`config.mk`:
```
export PLATFORM = ihp-sg13g2
export DESIGN_NAME = viterbi_frame_ctrl_flat
export DESIGN_NICKNAME = d
export VERILOG_FILES = /design/src/rtl/viterbi_pkg.sv /design/src/rtl/viterbi_frame_ctrl_if.sv /design/src/rtl/viterbi_frame_ctrl.sv /design/src/flat_wrapper.sv
export SDC_FILE = /design/constraint.sdc
export NUM_CORES = 1
export LEC_CHECK = 0
export ABC_AREA = 1
export ABC_CLOCK_PERIOD_IN_PS = 3800
export BUFFER_PORTS_ARGS = -buffer_cell sg13g2_buf_2
export CAP_MARGIN = 20
export CORE_MARGIN = 20
export CORE_UTILIZATION = 35
export DETAILED_ROUTE_END_ITERATION = 12
export GPL_TIMING_DRIVEN = 0
export PLACE_DENSITY = 0.59
export REMOVE_ABC_BUFFERS = 1
export SLEW_MARGIN = 25
export SYNTH_ARGS = -nofsm -noshare
export SYNTH_HDL_FRONTEND = slang
export SYNTH_SLANG_ARGS = --single-unit
```
`constraint.sdc`:
```
create_clock -name clk -period 3.8 [get_ports clk]
set_input_delay 0.19 -clock clk [delete_from_list [all_inputs] [get_ports clk]]
set_output_delay 0.19 -clock clk [all_outputs]
set_load 0.005 [all_outputs]
```
`src/rtl/viterbi_pkg.sv`:
```
// Shared types and constants for the Viterbi frame sequencer.
package viterbi_pkg;

    typedef enum logic [2:0] {
        StIdle,
        StClear,
        StData,
        StTail,
        StFlush,
        StDrain
    } state_e;

    localparam int unsigned TAIL_LEN_DEF = 2;
    localparam int unsigned SYM_W = 2;
    localparam logic [SYM_W-1:0] ZERO_SYM = 2'b00;

endpackage

```
`src/rtl/viterbi_frame_ctrl_if.sv`:
```
// Symbol, core and decoded-bit signals of the frame sequencer.
interface viterbi_frame_ctrl_if
    import viterbi_pkg::*;
#(
    parameter int unsigned LEN_W = 10
);
    logic             start_i;
    logic [LEN_W-1:0] cfg_len_i;
    logic [SYM_W-1:0] in_data_i;
    logic             in_valid_i;
    logic             in_ready_o;
    logic             core_clear_o;
    logic [SYM_W-1:0] core_data_o;
    logic             core_valid_o;
    logic             core_bit_i;
    logic             core_bit_valid_i;
    logic             out_data_o;
    logic             out_valid_o;
    logic             out_last_o;
    logic             busy_o;
    logic             done_o;
    logic             err_len_o;

    modport slave (
        input  start_i, cfg_len_i, in_data_i, in_valid_i, core_bit_i, core_bit_valid_i,
        output in_ready_o, core_clear_o, core_data_o, core_valid_o,
               out_data_o, out_valid_o, out_last_o, busy_o, done_o, err_len_o
    );

    modport master (
        output start_i, cfg_len_i, in_data_i, in_valid_i, core_bit_i, core_bit_valid_i,
        input  in_ready_o, core_clear_o, core_data_o, core_valid_o,
               out_data_o, out_valid_o, out_last_o, busy_o, done_o, err_len_o
    );

endinterface

```
`src/rtl/viterbi_frame_ctrl.sv`:
```
// Frame sequencer for viterbi_core: clears the core, forwards N symbols, appends
// zero tail and flush symbols, and trims the decoded stream to exactly N bits.
module viterbi_frame_ctrl
    import viterbi_pkg::*;
#(
    parameter int unsigned LEN_W    = 10,
    parameter int unsigned TAIL_LEN = TAIL_LEN_DEF,
    parameter int unsigned TB_DEPTH = 16
) (
    input logic           clk,
    input logic           rst,
    viterbi_frame_ctrl_if.slave bus
);

    localparam int unsigned PH_MAX = (TB_DEPTH > TAIL_LEN) ? TB_DEPTH : TAIL_LEN;
    localparam int unsigned PH_W   = $clog2(PH_MAX + 1);

    state_e           state_q, state_d;
    logic [LEN_W-1:0] len_q, len_d;
    logic [LEN_W-1:0] sym_cnt_q, sym_cnt_d;
    logic [PH_W-1:0]  ph_cnt_q, ph_cnt_d;
    logic [LEN_W:0]   out_cnt_q, out_cnt_d;
    logic [LEN_W:0]   out_end;
    logic [SYM_W-1:0] core_data_q, core_data_d;
    logic             core_valid_q, core_valid_d;
    logic             out_data_q, out_data_d;
    logic             out_valid_q, out_valid_d;
    logic             out_last_q, out_last_d;
    logic             done_q, done_d;
    logic             err_q, err_d;
    logic             hs;
    logic             bit_take;

    assign out_end  = {1'b0, len_q} + (LEN_W + 1)'(TAIL_LEN);
    assign hs       = (state_q == StData) && bus.in_valid_i;
    // Core bits seen in IDLE or CLEAR belong to an aborted or previous frame.
    assign bit_take = bus.core_bit_valid_i && (state_q inside {StData, StTail, StFlush, StDrain});

    always_comb begin
        state_d      = state_q;
        len_d        = len_q;
        sym_cnt_d    = sym_cnt_q;
        ph_cnt_d     = ph_cnt_q;
        out_cnt_d    = out_cnt_q;
        core_data_d  = ZERO_SYM;
        core_valid_d = 1'b0;
        out_data_d   = 1'b0;
        out_valid_d  = 1'b0;
        out_last_d   = 1'b0;
        done_d       = 1'b0;
        err_d        = 1'b0;

        // Bits 0..N-1 are forwarded, tail bits only advance the saturating count.
        if (bit_take && (out_cnt_q < out_end)) begin
            out_cnt_d = out_cnt_q + (LEN_W + 1)'(1);
            if (out_cnt_q < {1'b0, len_q}) begin
                out_valid_d = 1'b1;
                out_data_d  = bus.core_bit_i;
                out_last_d  = (out_cnt_q == ({1'b0, len_q} - (LEN_W + 1)'(1)));
            end
        end

        unique case (state_q)
            StIdle: begin
                sym_cnt_d = '0;
                ph_cnt_d  = '0;
                out_cnt_d = '0;
                if (bus.start_i) begin
                    if (bus.cfg_len_i == '0) begin
                        err_d = 1'b1;
                    end else begin
                        len_d   = bus.cfg_len_i;
                        state_d = StClear;
                    end
                end
            end
            StClear: state_d = StData;
            StData: begin
                if (hs) begin
                    core_valid_d = 1'b1;
                    core_data_d  = bus.in_data_i;
                    if (sym_cnt_q == len_q - LEN_W'(1)) begin
                        state_d  = (TAIL_LEN == 0) ? StFlush : StTail;
                        ph_cnt_d = '0;
                    end else begin
                        sym_cnt_d = sym_cnt_q + LEN_W'(1);
                    end
                end
            end
            StTail: begin
                core_valid_d = 1'b1;
                if (ph_cnt_q == PH_W'(TAIL_LEN - 1)) begin
                    state_d  = StFlush;
                    ph_cnt_d = '0;
                end else begin
                    ph_cnt_d = ph_cnt_q + PH_W'(1);
                end
            end
            StFlush: begin
                core_valid_d = 1'b1;
                if (ph_cnt_q == PH_W'(TB_DEPTH - 1)) begin
                    state_d  = StDrain;
                    ph_cnt_d = '0;
                end else begin
                    ph_cnt_d = ph_cnt_q + PH_W'(1);
                end
            end
            StDrain: begin
                // Leave on the same edge that registers the final bit so a start
                // presented alongside done is honoured.
                if (out_cnt_d == out_end) begin
                    state_d = StIdle;
                    done_d  = 1'b1;
                end
            end
            default: state_d = StIdle;
        endcase
    end

    always_ff @(posedge clk or posedge rst) begin
        if (rst) begin
            state_q      <= StIdle;
            len_q        <= '0;
            sym_cnt_q    <= '0;
            ph_cnt_q     <= '0;
            out_cnt_q    <= '0;
            core_data_q  <= ZERO_SYM;
            core_valid_q <= 1'b0;
            out_data_q   <= 1'b0;
            out_valid_q  <= 1'b0;
            out_last_q   <= 1'b0;
            done_q       <= 1'b0;
            err_q        <= 1'b0;
        end else begin
            state_q      <= state_d;
            len_q        <= len_d;
            sym_cnt_q    <= sym_cnt_d;
            ph_cnt_q     <= ph_cnt_d;
            out_cnt_q    <= out_cnt_d;
            core_data_q  <= core_data_d;
            core_valid_q <= core_valid_d;
            out_data_q   <= out_data_d;
            out_valid_q  <= out_valid_d;
            out_last_q   <= out_last_d;
            done_q       <= done_d;
            err_q        <= err_d;
        end
    end

    assign bus.in_ready_o   = (state_q == StData);
    assign bus.core_clear_o = (state_q == StClear);
    assign bus.busy_o       = (state_q != StIdle);
    assign bus.core_data_o  = core_data_q;
    assign bus.core_valid_o = core_valid_q;
    assign bus.out_data_o   = out_data_q;
    assign bus.out_valid_o  = out_valid_q;
    assign bus.out_last_o   = out_last_q;
    assign bus.done_o       = done_q;
    assign bus.err_len_o    = err_q;

endmodule

```
`src/flat_wrapper.sv`:
```
// flat-port wrapper written by rule: the top's interface ports become plain ports
module viterbi_frame_ctrl_flat import viterbi_pkg::*;
#(
    parameter int unsigned LEN_W    = 10,
    parameter int unsigned TAIL_LEN = TAIL_LEN_DEF,
    parameter int unsigned TB_DEPTH = 16
)
  (clk, rst, bus_start_i, bus_cfg_len_i, bus_in_data_i, bus_in_valid_i, bus_core_bit_i, bus_core_bit_valid_i, bus_in_ready_o, bus_core_clear_o, bus_core_data_o, bus_core_valid_o, bus_out_data_o, bus_out_valid_o, bus_out_last_o, bus_busy_o, bus_done_o, bus_err_len_o);
  viterbi_frame_ctrl_if #(.LEN_W(LEN_W)) bus_i ();
  input logic clk;
  input logic rst;
  input wire logic [$bits(bus_i.start_i)-1:0] bus_start_i;
  input wire logic [$bits(bus_i.cfg_len_i)-1:0] bus_cfg_len_i;
  input wire logic [$bits(bus_i.in_data_i)-1:0] bus_in_data_i;
  input wire logic [$bits(bus_i.in_valid_i)-1:0] bus_in_valid_i;
  input wire logic [$bits(bus_i.core_bit_i)-1:0] bus_core_bit_i;
  input wire logic [$bits(bus_i.core_bit_valid_i)-1:0] bus_core_bit_valid_i;
  output wire logic [$bits(bus_i.in_ready_o)-1:0] bus_in_ready_o;
  output wire logic [$bits(bus_i.core_clear_o)-1:0] bus_core_clear_o;
  output wire logic [$bits(bus_i.core_data_o)-1:0] bus_core_data_o;
  output wire logic [$bits(bus_i.core_valid_o)-1:0] bus_core_valid_o;
  output wire logic [$bits(bus_i.out_data_o)-1:0] bus_out_data_o;
  output wire logic [$bits(bus_i.out_valid_o)-1:0] bus_out_valid_o;
  output wire logic [$bits(bus_i.out_last_o)-1:0] bus_out_last_o;
  output wire logic [$bits(bus_i.busy_o)-1:0] bus_busy_o;
  output wire logic [$bits(bus_i.done_o)-1:0] bus_done_o;
  output wire logic [$bits(bus_i.err_len_o)-1:0] bus_err_len_o;
  assign bus_i.start_i = bus_start_i;
  assign bus_i.cfg_len_i = bus_cfg_len_i;
  assign bus_i.in_data_i = bus_in_data_i;
  assign bus_i.in_valid_i = bus_in_valid_i;
  assign bus_i.core_bit_i = bus_core_bit_i;
  assign bus_i.core_bit_valid_i = bus_core_bit_valid_i;
  assign bus_in_ready_o = bus_i.in_ready_o;
  assign bus_core_clear_o = bus_i.core_clear_o;
  assign bus_core_data_o = bus_i.core_data_o;
  assign bus_core_valid_o = bus_i.core_valid_o;
  assign bus_out_data_o = bus_i.out_data_o;
  assign bus_out_valid_o = bus_i.out_valid_o;
  assign bus_out_last_o = bus_i.out_last_o;
  assign bus_busy_o = bus_i.busy_o;
  assign bus_done_o = bus_i.done_o;
  assign bus_err_len_o = bus_i.err_len_o;
  viterbi_frame_ctrl #(.LEN_W(LEN_W), .TAIL_LEN(TAIL_LEN), .TB_DEPTH(TB_DEPTH)) u_core (.clk(clk), .rst(rst), .bus(bus_i));
endmodule
```
==> metrics.txt, run 1 <==
routability cong.=0.496; switching portion of total power=0.330; total track usage=0.0545; die area=28200 sq um; status=completed; # setup viols final=0; DRC viols=0; # resized after CTS=0; Peak supply drop=about 2.7 mV; worst slew pin tran=356 ps; CP max-delay cell=nand4_1; CTS tree=done; Cell Area, Placed=a little under 6000 sq um; Max-Cap Viols=0; fillers=1056; clk buf depth=2; Final HPWL DP=8760 um; Final Cell Area=6070 sq um; antenna violations before repair=0; Rows=33; ant diodes=0; DR iter-0 viols=around 140; Static Leakage=between 600 and 700 nW; Final min period=2920 ps; Critical Path Source Type=flop; crit path buf inv count=1; Tot Pwr=approximately 1.7 mW; Largest delay share family, worst path=simple AND/OR/NAND/NOR gates; Critical Path Max Stage Delay=250 ps; share of layout cells above drive strength 1=0.130; Worst setup EP type=flop; grt ovf=0; clock latency on the worst-skew pair=between 200 and 250 ps; sw power=approximately 0.56 mW; synthesized cell area=5740 sq um; Port Buf Inserts=28; Tcrit/Tclk final=0.769; Post-CTS Setup Inserts=0; vias in the first global route=about 2900; synth top area cells=dfrbpq_1 (40%), nand2_1 (11%), nor2_1 (6.7%); Metal2 usage=0.138; Num CTS Buffers=9; WL/cell=22.1 um; Hold WC Path Type=primary input to flop; area of the multi-input gates=2940 sq um; 1st-pass router iterations=4; global-route wire length before repair=between 15000 and 20000 um; critical setup path kind=flop to flop; post-route ant nets=0; Post-Route Utilization=0.381; Worst slew margin=0.858; sequential share of power=0.520; Worst-path clk slew=~50 ps; busiest layer in global routing=Metal2; Comb pwr share=0.363; clock share of power=0.117; Metal4 Usage GRT=0; Cell Int Power=1.13 mW; max-fanout violation count=0; Final nets=503; Max H-tree Level=3; Yosys top cell area share=0.401; root buf cell=buf_4; mean post-synth cell area=12.9 sq um; register bit total from synthesis=47; die width=168 um; post-synthesis sequential area ratio=0.401; Synth cell types=29; Die Height=roughly 170 um; Clock Sinks=47; Worst Path Max Fanout=8; Initial Util=0.360; Well Taps=0; Detailed Route WL=roughly 11000 um; Critical Path RT=3910 ps; Max Fclk=0.342 GHz; WP data arrival=around 3000 ps; total vias in the final route=2870; cts hold-fix bufs=0; largest net degree at the start of global routing=9; area grow syn2layout=5.78%; Synth top cells by count=nand2_1 (85), inv_1 (60), nor2_1 (53); Fin. Hold Viols=0; Yosys warnings=1; Slew Viols, Final=0; setup_tns=0 ps; area leader, netlist=dfrbpq_1; Register Area=2300 sq um; most numerous cell in the Yosys netlist=nand2_1; PD cells=278 nW/um^2; CORE AREA=15900 sq um; Fin Hold WS=105 ps; I/O Pins=29; Final Skew=5.94 ps; RSZ-0062 raised after global routing=false; vias per cell=5.93; Synth Instances=445; ys flop type=dfrbpq_1; routing usage on Metal3=0.0862
## logic make-up after synthesis
family	Yosys count	share of synthesized area
DFF	47	0.401
xor gates and xnor gates	25	0.0632
and+or+nand+nor	240	0.352
buffers and inverters	75	0.0872
AOI/OAI and AO/OA	58	0.0967
## registers in the layout, indices dropped and copies added, names as in the netlist
register / count
u_core.bus.err_len_o: 1
u_core.bus.out_data_o: 1
u_core.sym_cnt_q: 10
u_core.bus.core_data_o: 2
u_core.bus.done_o: 1
u_core.bus.out_last_o: 1
u_core.bus.out_valid_o: 1
u_core.len_q: 10
u_core.ph_cnt_q: 5
u_core.out_cnt_q: 11
u_core.bus.core_valid_o: 1
u_core.state_q: 3
## routing by layer
layer / wire [um] / up-vias
Metal2: 5640 / 1274
Metal1: - / 1544
Metal4: 355 / 0
Metal5: 0 / -
Metal3: 4720 / 52
## layout make-up
type	instances	share of cell area
Multi-Input combinational cell	323	0.484
Sequential cell	47	0.379
Timing Repair Buffer	43	0.0598
Inverter	61	0.0550
Clock buffer	9	0.0215
Clock inverter	1	0.000896
## worst paths after layout
check / from / to / slack [ps] / depth (start not counted)
worst max-delay path: u_core.len_q[2]$_DFFE_PP0P_ / u_core.state_q[0]$_DFFE_PP0P_ / 880 / 25
worst min-delay path: bus_in_data_i[1] / u_core.bus.core_data_o[1]$_DFF_PP0_ / 100 / 2
worst max register to register: u_core.len_q[2]$_DFFE_PP0P_ / u_core.state_q[0]$_DFFE_PP0P_ / 880 / 25
worst min register to register: u_core.ph_cnt_q[1]$_DFFE_PP0P_ / u_core.ph_cnt_q[1]$_DFFE_PP0P_ / 300 / 2
max in group asynchronous: rst / u_core.sym_cnt_q[2]$_DFFE_PP0P_ / 2890 / 5
min in group asynchronous: rst / u_core.out_cnt_q[6]$_DFF_PP0_ / 350 / 3
## power groups by stage
| stage | Clock, mW | Sequential, mW | Combinational [mW] |
|---|---|---|---|
| floorplan | 0 | 0.874 | 0.452 |
| global route | 0.225 | 0.888 | 0.703 |
| CTS | 0.210 | 0.877 | 0.617 |
| global placement | 0 | 0.891 | 0.581 |
| detailed placement | 0 | 0.886 | 0.614 |
| finish | 0.198 | 0.877 | 0.613 |
## cell usage in the layout (no fill, tap or decap), drive strengths merged
cell type  instances
nand4             10
or2                1
nand3             26
nor3              18
nand2             98
buf               52
a21oi             23
nand3b             2
nor4               4
nor2              61
a22oi             10
dfrbpq            47
inv               62
a221oi             2
xor2               1
nor2b              9
xnor2             24
and3               1
o21ai             23
nand2b             8
and2               2
## through the flow
| step | std cells | setup slack (ps) |
|---|---|---|
| 2_1_floorplan | 431 | 1430 |
| 3_3_place_gp | 459 | 943 |
| 3_5_place_dp | 474 | 864 |
| 4_1_cts | 484 | 836 |
| 5_1_grt | 484 | 508 |
| 6_report | 484 | 878 |
(Power assumes the default switching activity.)
==> inputs of run 2 (changes only) <==
--- a/config.mk
+++ b/config.mk
@@ -6,14 +6,14 @@
 export NUM_CORES = 1
 export LEC_CHECK = 0
 export ABC_AREA = 1
-export ABC_CLOCK_PERIOD_IN_PS = 3800
+export ABC_CLOCK_PERIOD_IN_PS = 2500
 export BUFFER_PORTS_ARGS = -buffer_cell sg13g2_buf_2
 export CAP_MARGIN = 20
 export CORE_MARGIN = 20
 export CORE_UTILIZATION = 35
 export DETAILED_ROUTE_END_ITERATION = 12
 export GPL_TIMING_DRIVEN = 0
-export PLACE_DENSITY = 0.59
+export PLACE_DENSITY = 0.61
 export REMOVE_ABC_BUFFERS = 1
 export SLEW_MARGIN = 25
 export SYNTH_ARGS = -nofsm -noshare
==> constraint.sdc (replaced) <==
create_clock -name clk -period 2.5 [get_ports clk]
set_input_delay 0.125 -clock clk [delete_from_list [all_inputs] [get_ports clk]]
set_output_delay 0.125 -clock clk [all_outputs]
set_load 0.005 [all_outputs]
==> metrics.txt, run 2 (synthesized netlist as in run 1, its figures left out) <==
status=complete, but fails checks; failing checks=setup timing; Slew Viols, Final=0; worst slew pin tran=356 ps; WP data arrival=~2700 ps; global-route wire length before repair=around 19000 um; antenna violations before repair=0; Max Fclk=0.382 GHz; DRC viols=0; Critical Path Max Stage Delay=210 ps; commonest non-fill, non-tap cells in the layout=nand2_1 (85), buf_1 (64), inv_1 (60), nor2_1 (51), dfrbpq_1 (44); Final nets=558; CP max-delay cell=dfrbpq_2; Final Skew=7.90 ps; Tot Pwr=2.65 mW; Final min period=2620 ps; RSZ-0062 raised after global routing=true; max-fanout violation count=0; PD cells=a little over 400 nW/um^2; FF-to-FF setup slack=-120 ps; die width=168 um; ant diodes=0; routability cong.=0.509; Final Cell Area=approximately 6500 sq um; Critical Path RT=2600 ps; Max H-tree Level=3; area grow syn2layout=13.8%; Rows=33; DR iter-0 viols=245; vias per cell=5.73; CTS tree=done; final setup margin=-118 ps; # setup viols final=4; Die Height=between 150 and 200 um; WL/cell=21.1 um; CORE AREA=15900 sq um; hold path depth=2; Largest Register=u_core.out_cnt_q; Min-Delay Endpoint=u_core.bus.out_data_o$_DFF_PP0_; grt ovf=0; RR Endpoint=u_core.bus.out_last_o$_DFF_PP0_; Static Leakage=between 500 and 600 nW; Non-Filler Instances=539; root buf cell=buf_4; Num CTS Buffers=9; Fin. Hold Viols=0; Worst setup EP type=flop; post-route ant nets=0; Peak supply drop=between 5 and 6 mV; total track usage=0.0571; Cell Area, Placed=5940 sq um; share of layout cells above drive strength 1=0.143; die area=28200 sq um; vias in the first global route=3024; total vias in the final route=3086; Initial Util=0.360; Largest regs=u_core.out_cnt_q x11, u_core.len_q x10, u_core.sym_cnt_q x10; Critical Path Source Type=flop; I/O Pins=29; hold_sp=bus_core_bit_i; Well Taps=0; Inst Count DP=474; Reg-to-Reg Start=u_core.len_q[0]$_DFFE_PP0P_; critical setup path kind=flop to flop; largest net degree at the start of global routing=9; Worst Path Max Fanout=4; clock latency on the worst-skew pair=240 ps; 1st-pass router iterations=4; fillers=1074; Worst slew margin=0.858; Clock Sinks=47; Tcrit/Tclk final=1.05; Worst-path clk slew=50 ps; commonest non-fill, non-tap cell in the layout=nand2_1; Worst Reg-to-Reg Cells=32; most frequent CP cell=buf_1; Max-Cap Viols=0; Port Buf Inserts=28; clk buf depth=2; Detailed Route WL=11400 um; Final HPWL DP=approximately 8500 um; max reg flops=11; pre-CTS WS=-466 ps; Hold WC Path Type=primary input to flop
==> run 2: area by class of cell <==
cell class	instances	area, sq um	area share
clock inverter	1	5.44	0.000833
multi-input combinational	323	2960	0.453
sequential	47	2310	0.353
timing repair buffer	98	798	0.122
clock buffer	9	131	0.0200
inverter	61	336	0.0514
==> run 2: worst max-delay path by stage <==
| stage | end | slack [ps] | cells after the start | startpoint |
|---|---|---|---|---|
| 6_report | u_core.bus.out_last_o$_DFF_PP0_ | -120 | 32 | u_core.len_q[0]$_DFFE_PP0P_ |
| 5_1_grt | u_core.state_q[2]$_DFFE_PP0P_ | -390 | 27 | u_core.len_q[2]$_DFFE_PP0P_ |
| 4_1_cts | u_core.state_q[2]$_DFFE_PP0P_ | -50 | 26 | u_core.len_q[2]$_DFFE_PP0P_ |
| 3_5_place_dp | u_core.state_q[2]$_DFFE_PP0P_ | -470 | 24 | u_core.len_q[2]$_DFFE_PP0P_ |
| 3_3_place_gp | u_core.state_q[1]$_DFFE_PP0P_ | -400 | 23 | u_core.len_q[2]$_DFFE_PP0P_ |
| 2_1_floorplan | u_core.state_q[2]$_DFFE_PP0P_ | 130 | 24 | u_core.len_q[2]$_DFFE_PP0P_ |
==> run 2: what timing repair did <==
item,4_1_cts,5_1_grt
hold buffers,0,0
cloned,0,0
hold endpoints to repair,0,0
gates resized for setup,10,1
setup buffers,50,5
pin swaps,19,12
setup endpoints to repair,11,10
==> run 2: metrics by stage <==
step           hold WS (ps)  setup TNS [ps]  utilization
3_3_place_gp            279           -2010        0.366
5_1_grt                4.95           -2500        0.410
2_1_floorplan           213               0            -
6_report               38.5            -190        0.410
3_5_place_dp            281           -2450        0.373
4_1_cts                20.2            -136        0.408
==> run 2: where the power goes <==
| part | total (mW) | internal, mW | switching, mW |
|---|---|---|---|
| logic | 1.02 | 0.405 | 0.611 |
| registers | 1.33 | 1.24 | 0.0941 |
| clock network | 0.306 | 0.134 | 0.172 |
==> run 2: metal layers <==
| layer | vias to the layer above | routed length, um | GRT usage |
|---|---|---|---|
| Metal4 | 5 | 656 | 0.00145 |
| Metal1 | 1654 | - | - |
| Metal3 | 82 | 4620 | 0.0844 |
| Metal5 | - | 32 | 0 |
| Metal2 | 1345 | 6050 | 0.151 |
==> run 2: critical path: cells and delay by family (launching register included) <==
| family | cells | cell delay (ps) |
|---|---|---|
| buffers and inverters | 22 | 1380 |
| AND/OR/NAND/NOR | 8 | 680 |
| flip-flops | 1 | 210 |
| AO/OA/AOI/OAI | 2 | 200 |
==> inputs of run 3 (changes only) <==
--- a/config.mk
+++ b/config.mk
@@ -11,6 +11,7 @@
 export CAP_MARGIN = 20
 export CORE_MARGIN = 20
 export CORE_UTILIZATION = 35
+export CTS_BUF_LIST = sg13g2_buf_8 sg13g2_buf_16
 export DETAILED_ROUTE_END_ITERATION = 12
 export GPL_TIMING_DRIVEN = 0
 export PLACE_DENSITY = 0.61
==> metrics.txt, run 3 (synthesized netlist as in run 1, its figures left out) <==
Critical Path Max Stage Delay=roughly 210 ps; hold_sp=bus_core_bit_i; Post-Route Utilization=0.416; Clock Sinks=47; busiest layer in global routing=Metal2; switching portion of total power=0.321; die width=168 um; largest net degree at the start of global routing=9; FF-to-FF setup slack=-120 ps; Worst setup EP type=flop; CP max-delay cell=dfrbpq_1; area grow syn2layout=15.5%; clock latency on the worst-skew pair=~180 ps; routing usage on Metal3=0.0851; CTS tree=done; Cell Int Power=1.91 mW; root buf cell=buf_8; vias per cell=around 5.7; Fin. Hold Viols=0; clock share of power=0.163; Max Fclk=roughly 0.38 GHz; WP data arrival=between 2000 and 3000 ps; max reg flops=11; Initial Util=0.360; CORE AREA=15900 sq um; clk buf depth=2; PD cells=424 nW/um^2; Comb pwr share=0.363; share of layout cells above drive strength 1=0.144; status=complete, but fails checks; WL/cell=21.2 um; Detailed Route WL=between 10000 and 15000 um; RR Endpoint=u_core.bus.out_last_o$_DFF_PP0_; Max H-tree Level=3; Metal2 usage=0.152; I/O Pins=29; DR iter-0 viols=195; routability cong.=0.509; # setup viols final=6; sequential share of power=0.474; Min-Delay Endpoint=u_core.bus.out_data_o$_DFF_PP0_; Final HPWL DP=roughly 8500 um; Worst slew margin=0.860; Tot Pwr=2.81 mW; 1st-pass router iterations=4; Peak supply drop=5.14 mV; global-route wire length before repair=18600 um; total track usage=0.0572; DRC viols=0; Die Height=168 um; Critical Path Source Type=flop; antenna violations before repair=0; sw power=0.902 mW; Largest regs=u_core.out_cnt_q x11, u_core.len_q x10, u_core.sym_cnt_q x10; Final nets=559; hold path depth=2; Tcrit/Tclk final=1.05; max-fanout violation count=0; critical setup path kind=flop to flop; vias in the first global route=3028; Static Leakage=597 nW; most frequent CP cell=buf_1; Max-Cap Viols=0; Worst-path clk slew=around 30 ps; Well Taps=0; Hold WC Path Type=primary input to flop; Final min period=2620 ps; commonest non-fill, non-tap cells in the layout=nand2_1 (84), buf_1 (64), inv_1 (60), nor2_1 (51), dfrbpq_1 (45); Num CTS Buffers=9; Worst Path Max Fanout=4; final setup margin=-125 ps; Final Skew=4.20 ps; Port Buf Inserts=28; commonest non-fill, non-tap cell in the layout=nand2_1; Rows=33; total vias in the final route=just over 3000; RSZ-0062 raised after global routing=true; fillers=1064; Metal4 Usage GRT=0; Slew Viols, Final=0; failing checks=setup timing; Critical Path RT=2540 ps; worst slew pin tran=around 350 ps; Largest delay share family, worst path=buffers and inverters; grt ovf=0; ant diodes=0; post-route ant nets=0; crit path buf inv count=22; die area=28200 sq um; Largest Register=u_core.out_cnt_q; Worst Reg-to-Reg Cells=32; Reg-to-Reg Start=u_core.len_q[0]$_DFFE_PP0P_
==> run 3: per-stage QoR <==
stage               cell area, sq um  setup WS (ps)  hold WS [ps]  TNS [ps]  std cells
floorplan                       5570            132           213         0        431
global placement                5830           -396           279     -2010        459
detailed placement              5940           -466           281     -2450        474
CTS                             6580          -43.1          88.1      -123        534
global route                    6630           -415          83.2     -2730        540
finish                          6630           -125           102      -384        540
==> run 3: how the worst max path moves through the flow <==
stage	from	to	slack (ps)	cells after the start
floorplan	u_core.len_q[2]$_DFFE_PP0P_	u_core.state_q[2]$_DFFE_PP0P_	130	24
global placement	u_core.len_q[2]$_DFFE_PP0P_	u_core.state_q[1]$_DFFE_PP0P_	-400	23
detailed placement	u_core.len_q[2]$_DFFE_PP0P_	u_core.state_q[2]$_DFFE_PP0P_	-470	24
CTS	u_core.len_q[2]$_DFFE_PP0P_	u_core.state_q[2]$_DFFE_PP0P_	-40	26
global route	u_core.len_q[2]$_DFFE_PP0P_	u_core.state_q[1]$_DFFE_PP0P_	-410	27
finish	u_core.len_q[0]$_DFFE_PP0P_	u_core.bus.out_last_o$_DFF_PP0_	-120	32
==> run 3: final cells by class <==
type,count,area (sq um),area share
timing repair buffer,99,807,0.122
inverter,61,336,0.0506
clock buffer,9,212,0.0320
sequential,47,2310,0.348
multi-input combinational,323,2960,0.447
clock inverter,1,5.44,0.000821
==> run 3: per-layer routing <==
metal	vias to the layer above	wire length, um
Metal1	1655	-
Metal2	1365	6200
Metal3	83	4640
Metal4	0	613
Metal5	-	0
==> run 3: what timing repair did <==
| item | 4_1_cts | 5_1_grt |
|---|---|---|
| resized for setup | 9 | 3 |
| pin swaps | 19 | 12 |
| hold buffers | 0 | 0 |
| setup buffers | 50 | 6 |
| endpoints found under the setup margin | 10 | 11 |
==> run 3: power groups by stage <==
stage               Sequential, mW  Combinational [mW]  Clock, mW
floorplan                     1.33               0.687          0
global placement              1.35               0.878          0
detailed placement            1.35               0.931          0
CTS                           1.33                1.00      0.475
global route                  1.35                1.15      0.498
finish                        1.33                1.02      0.458
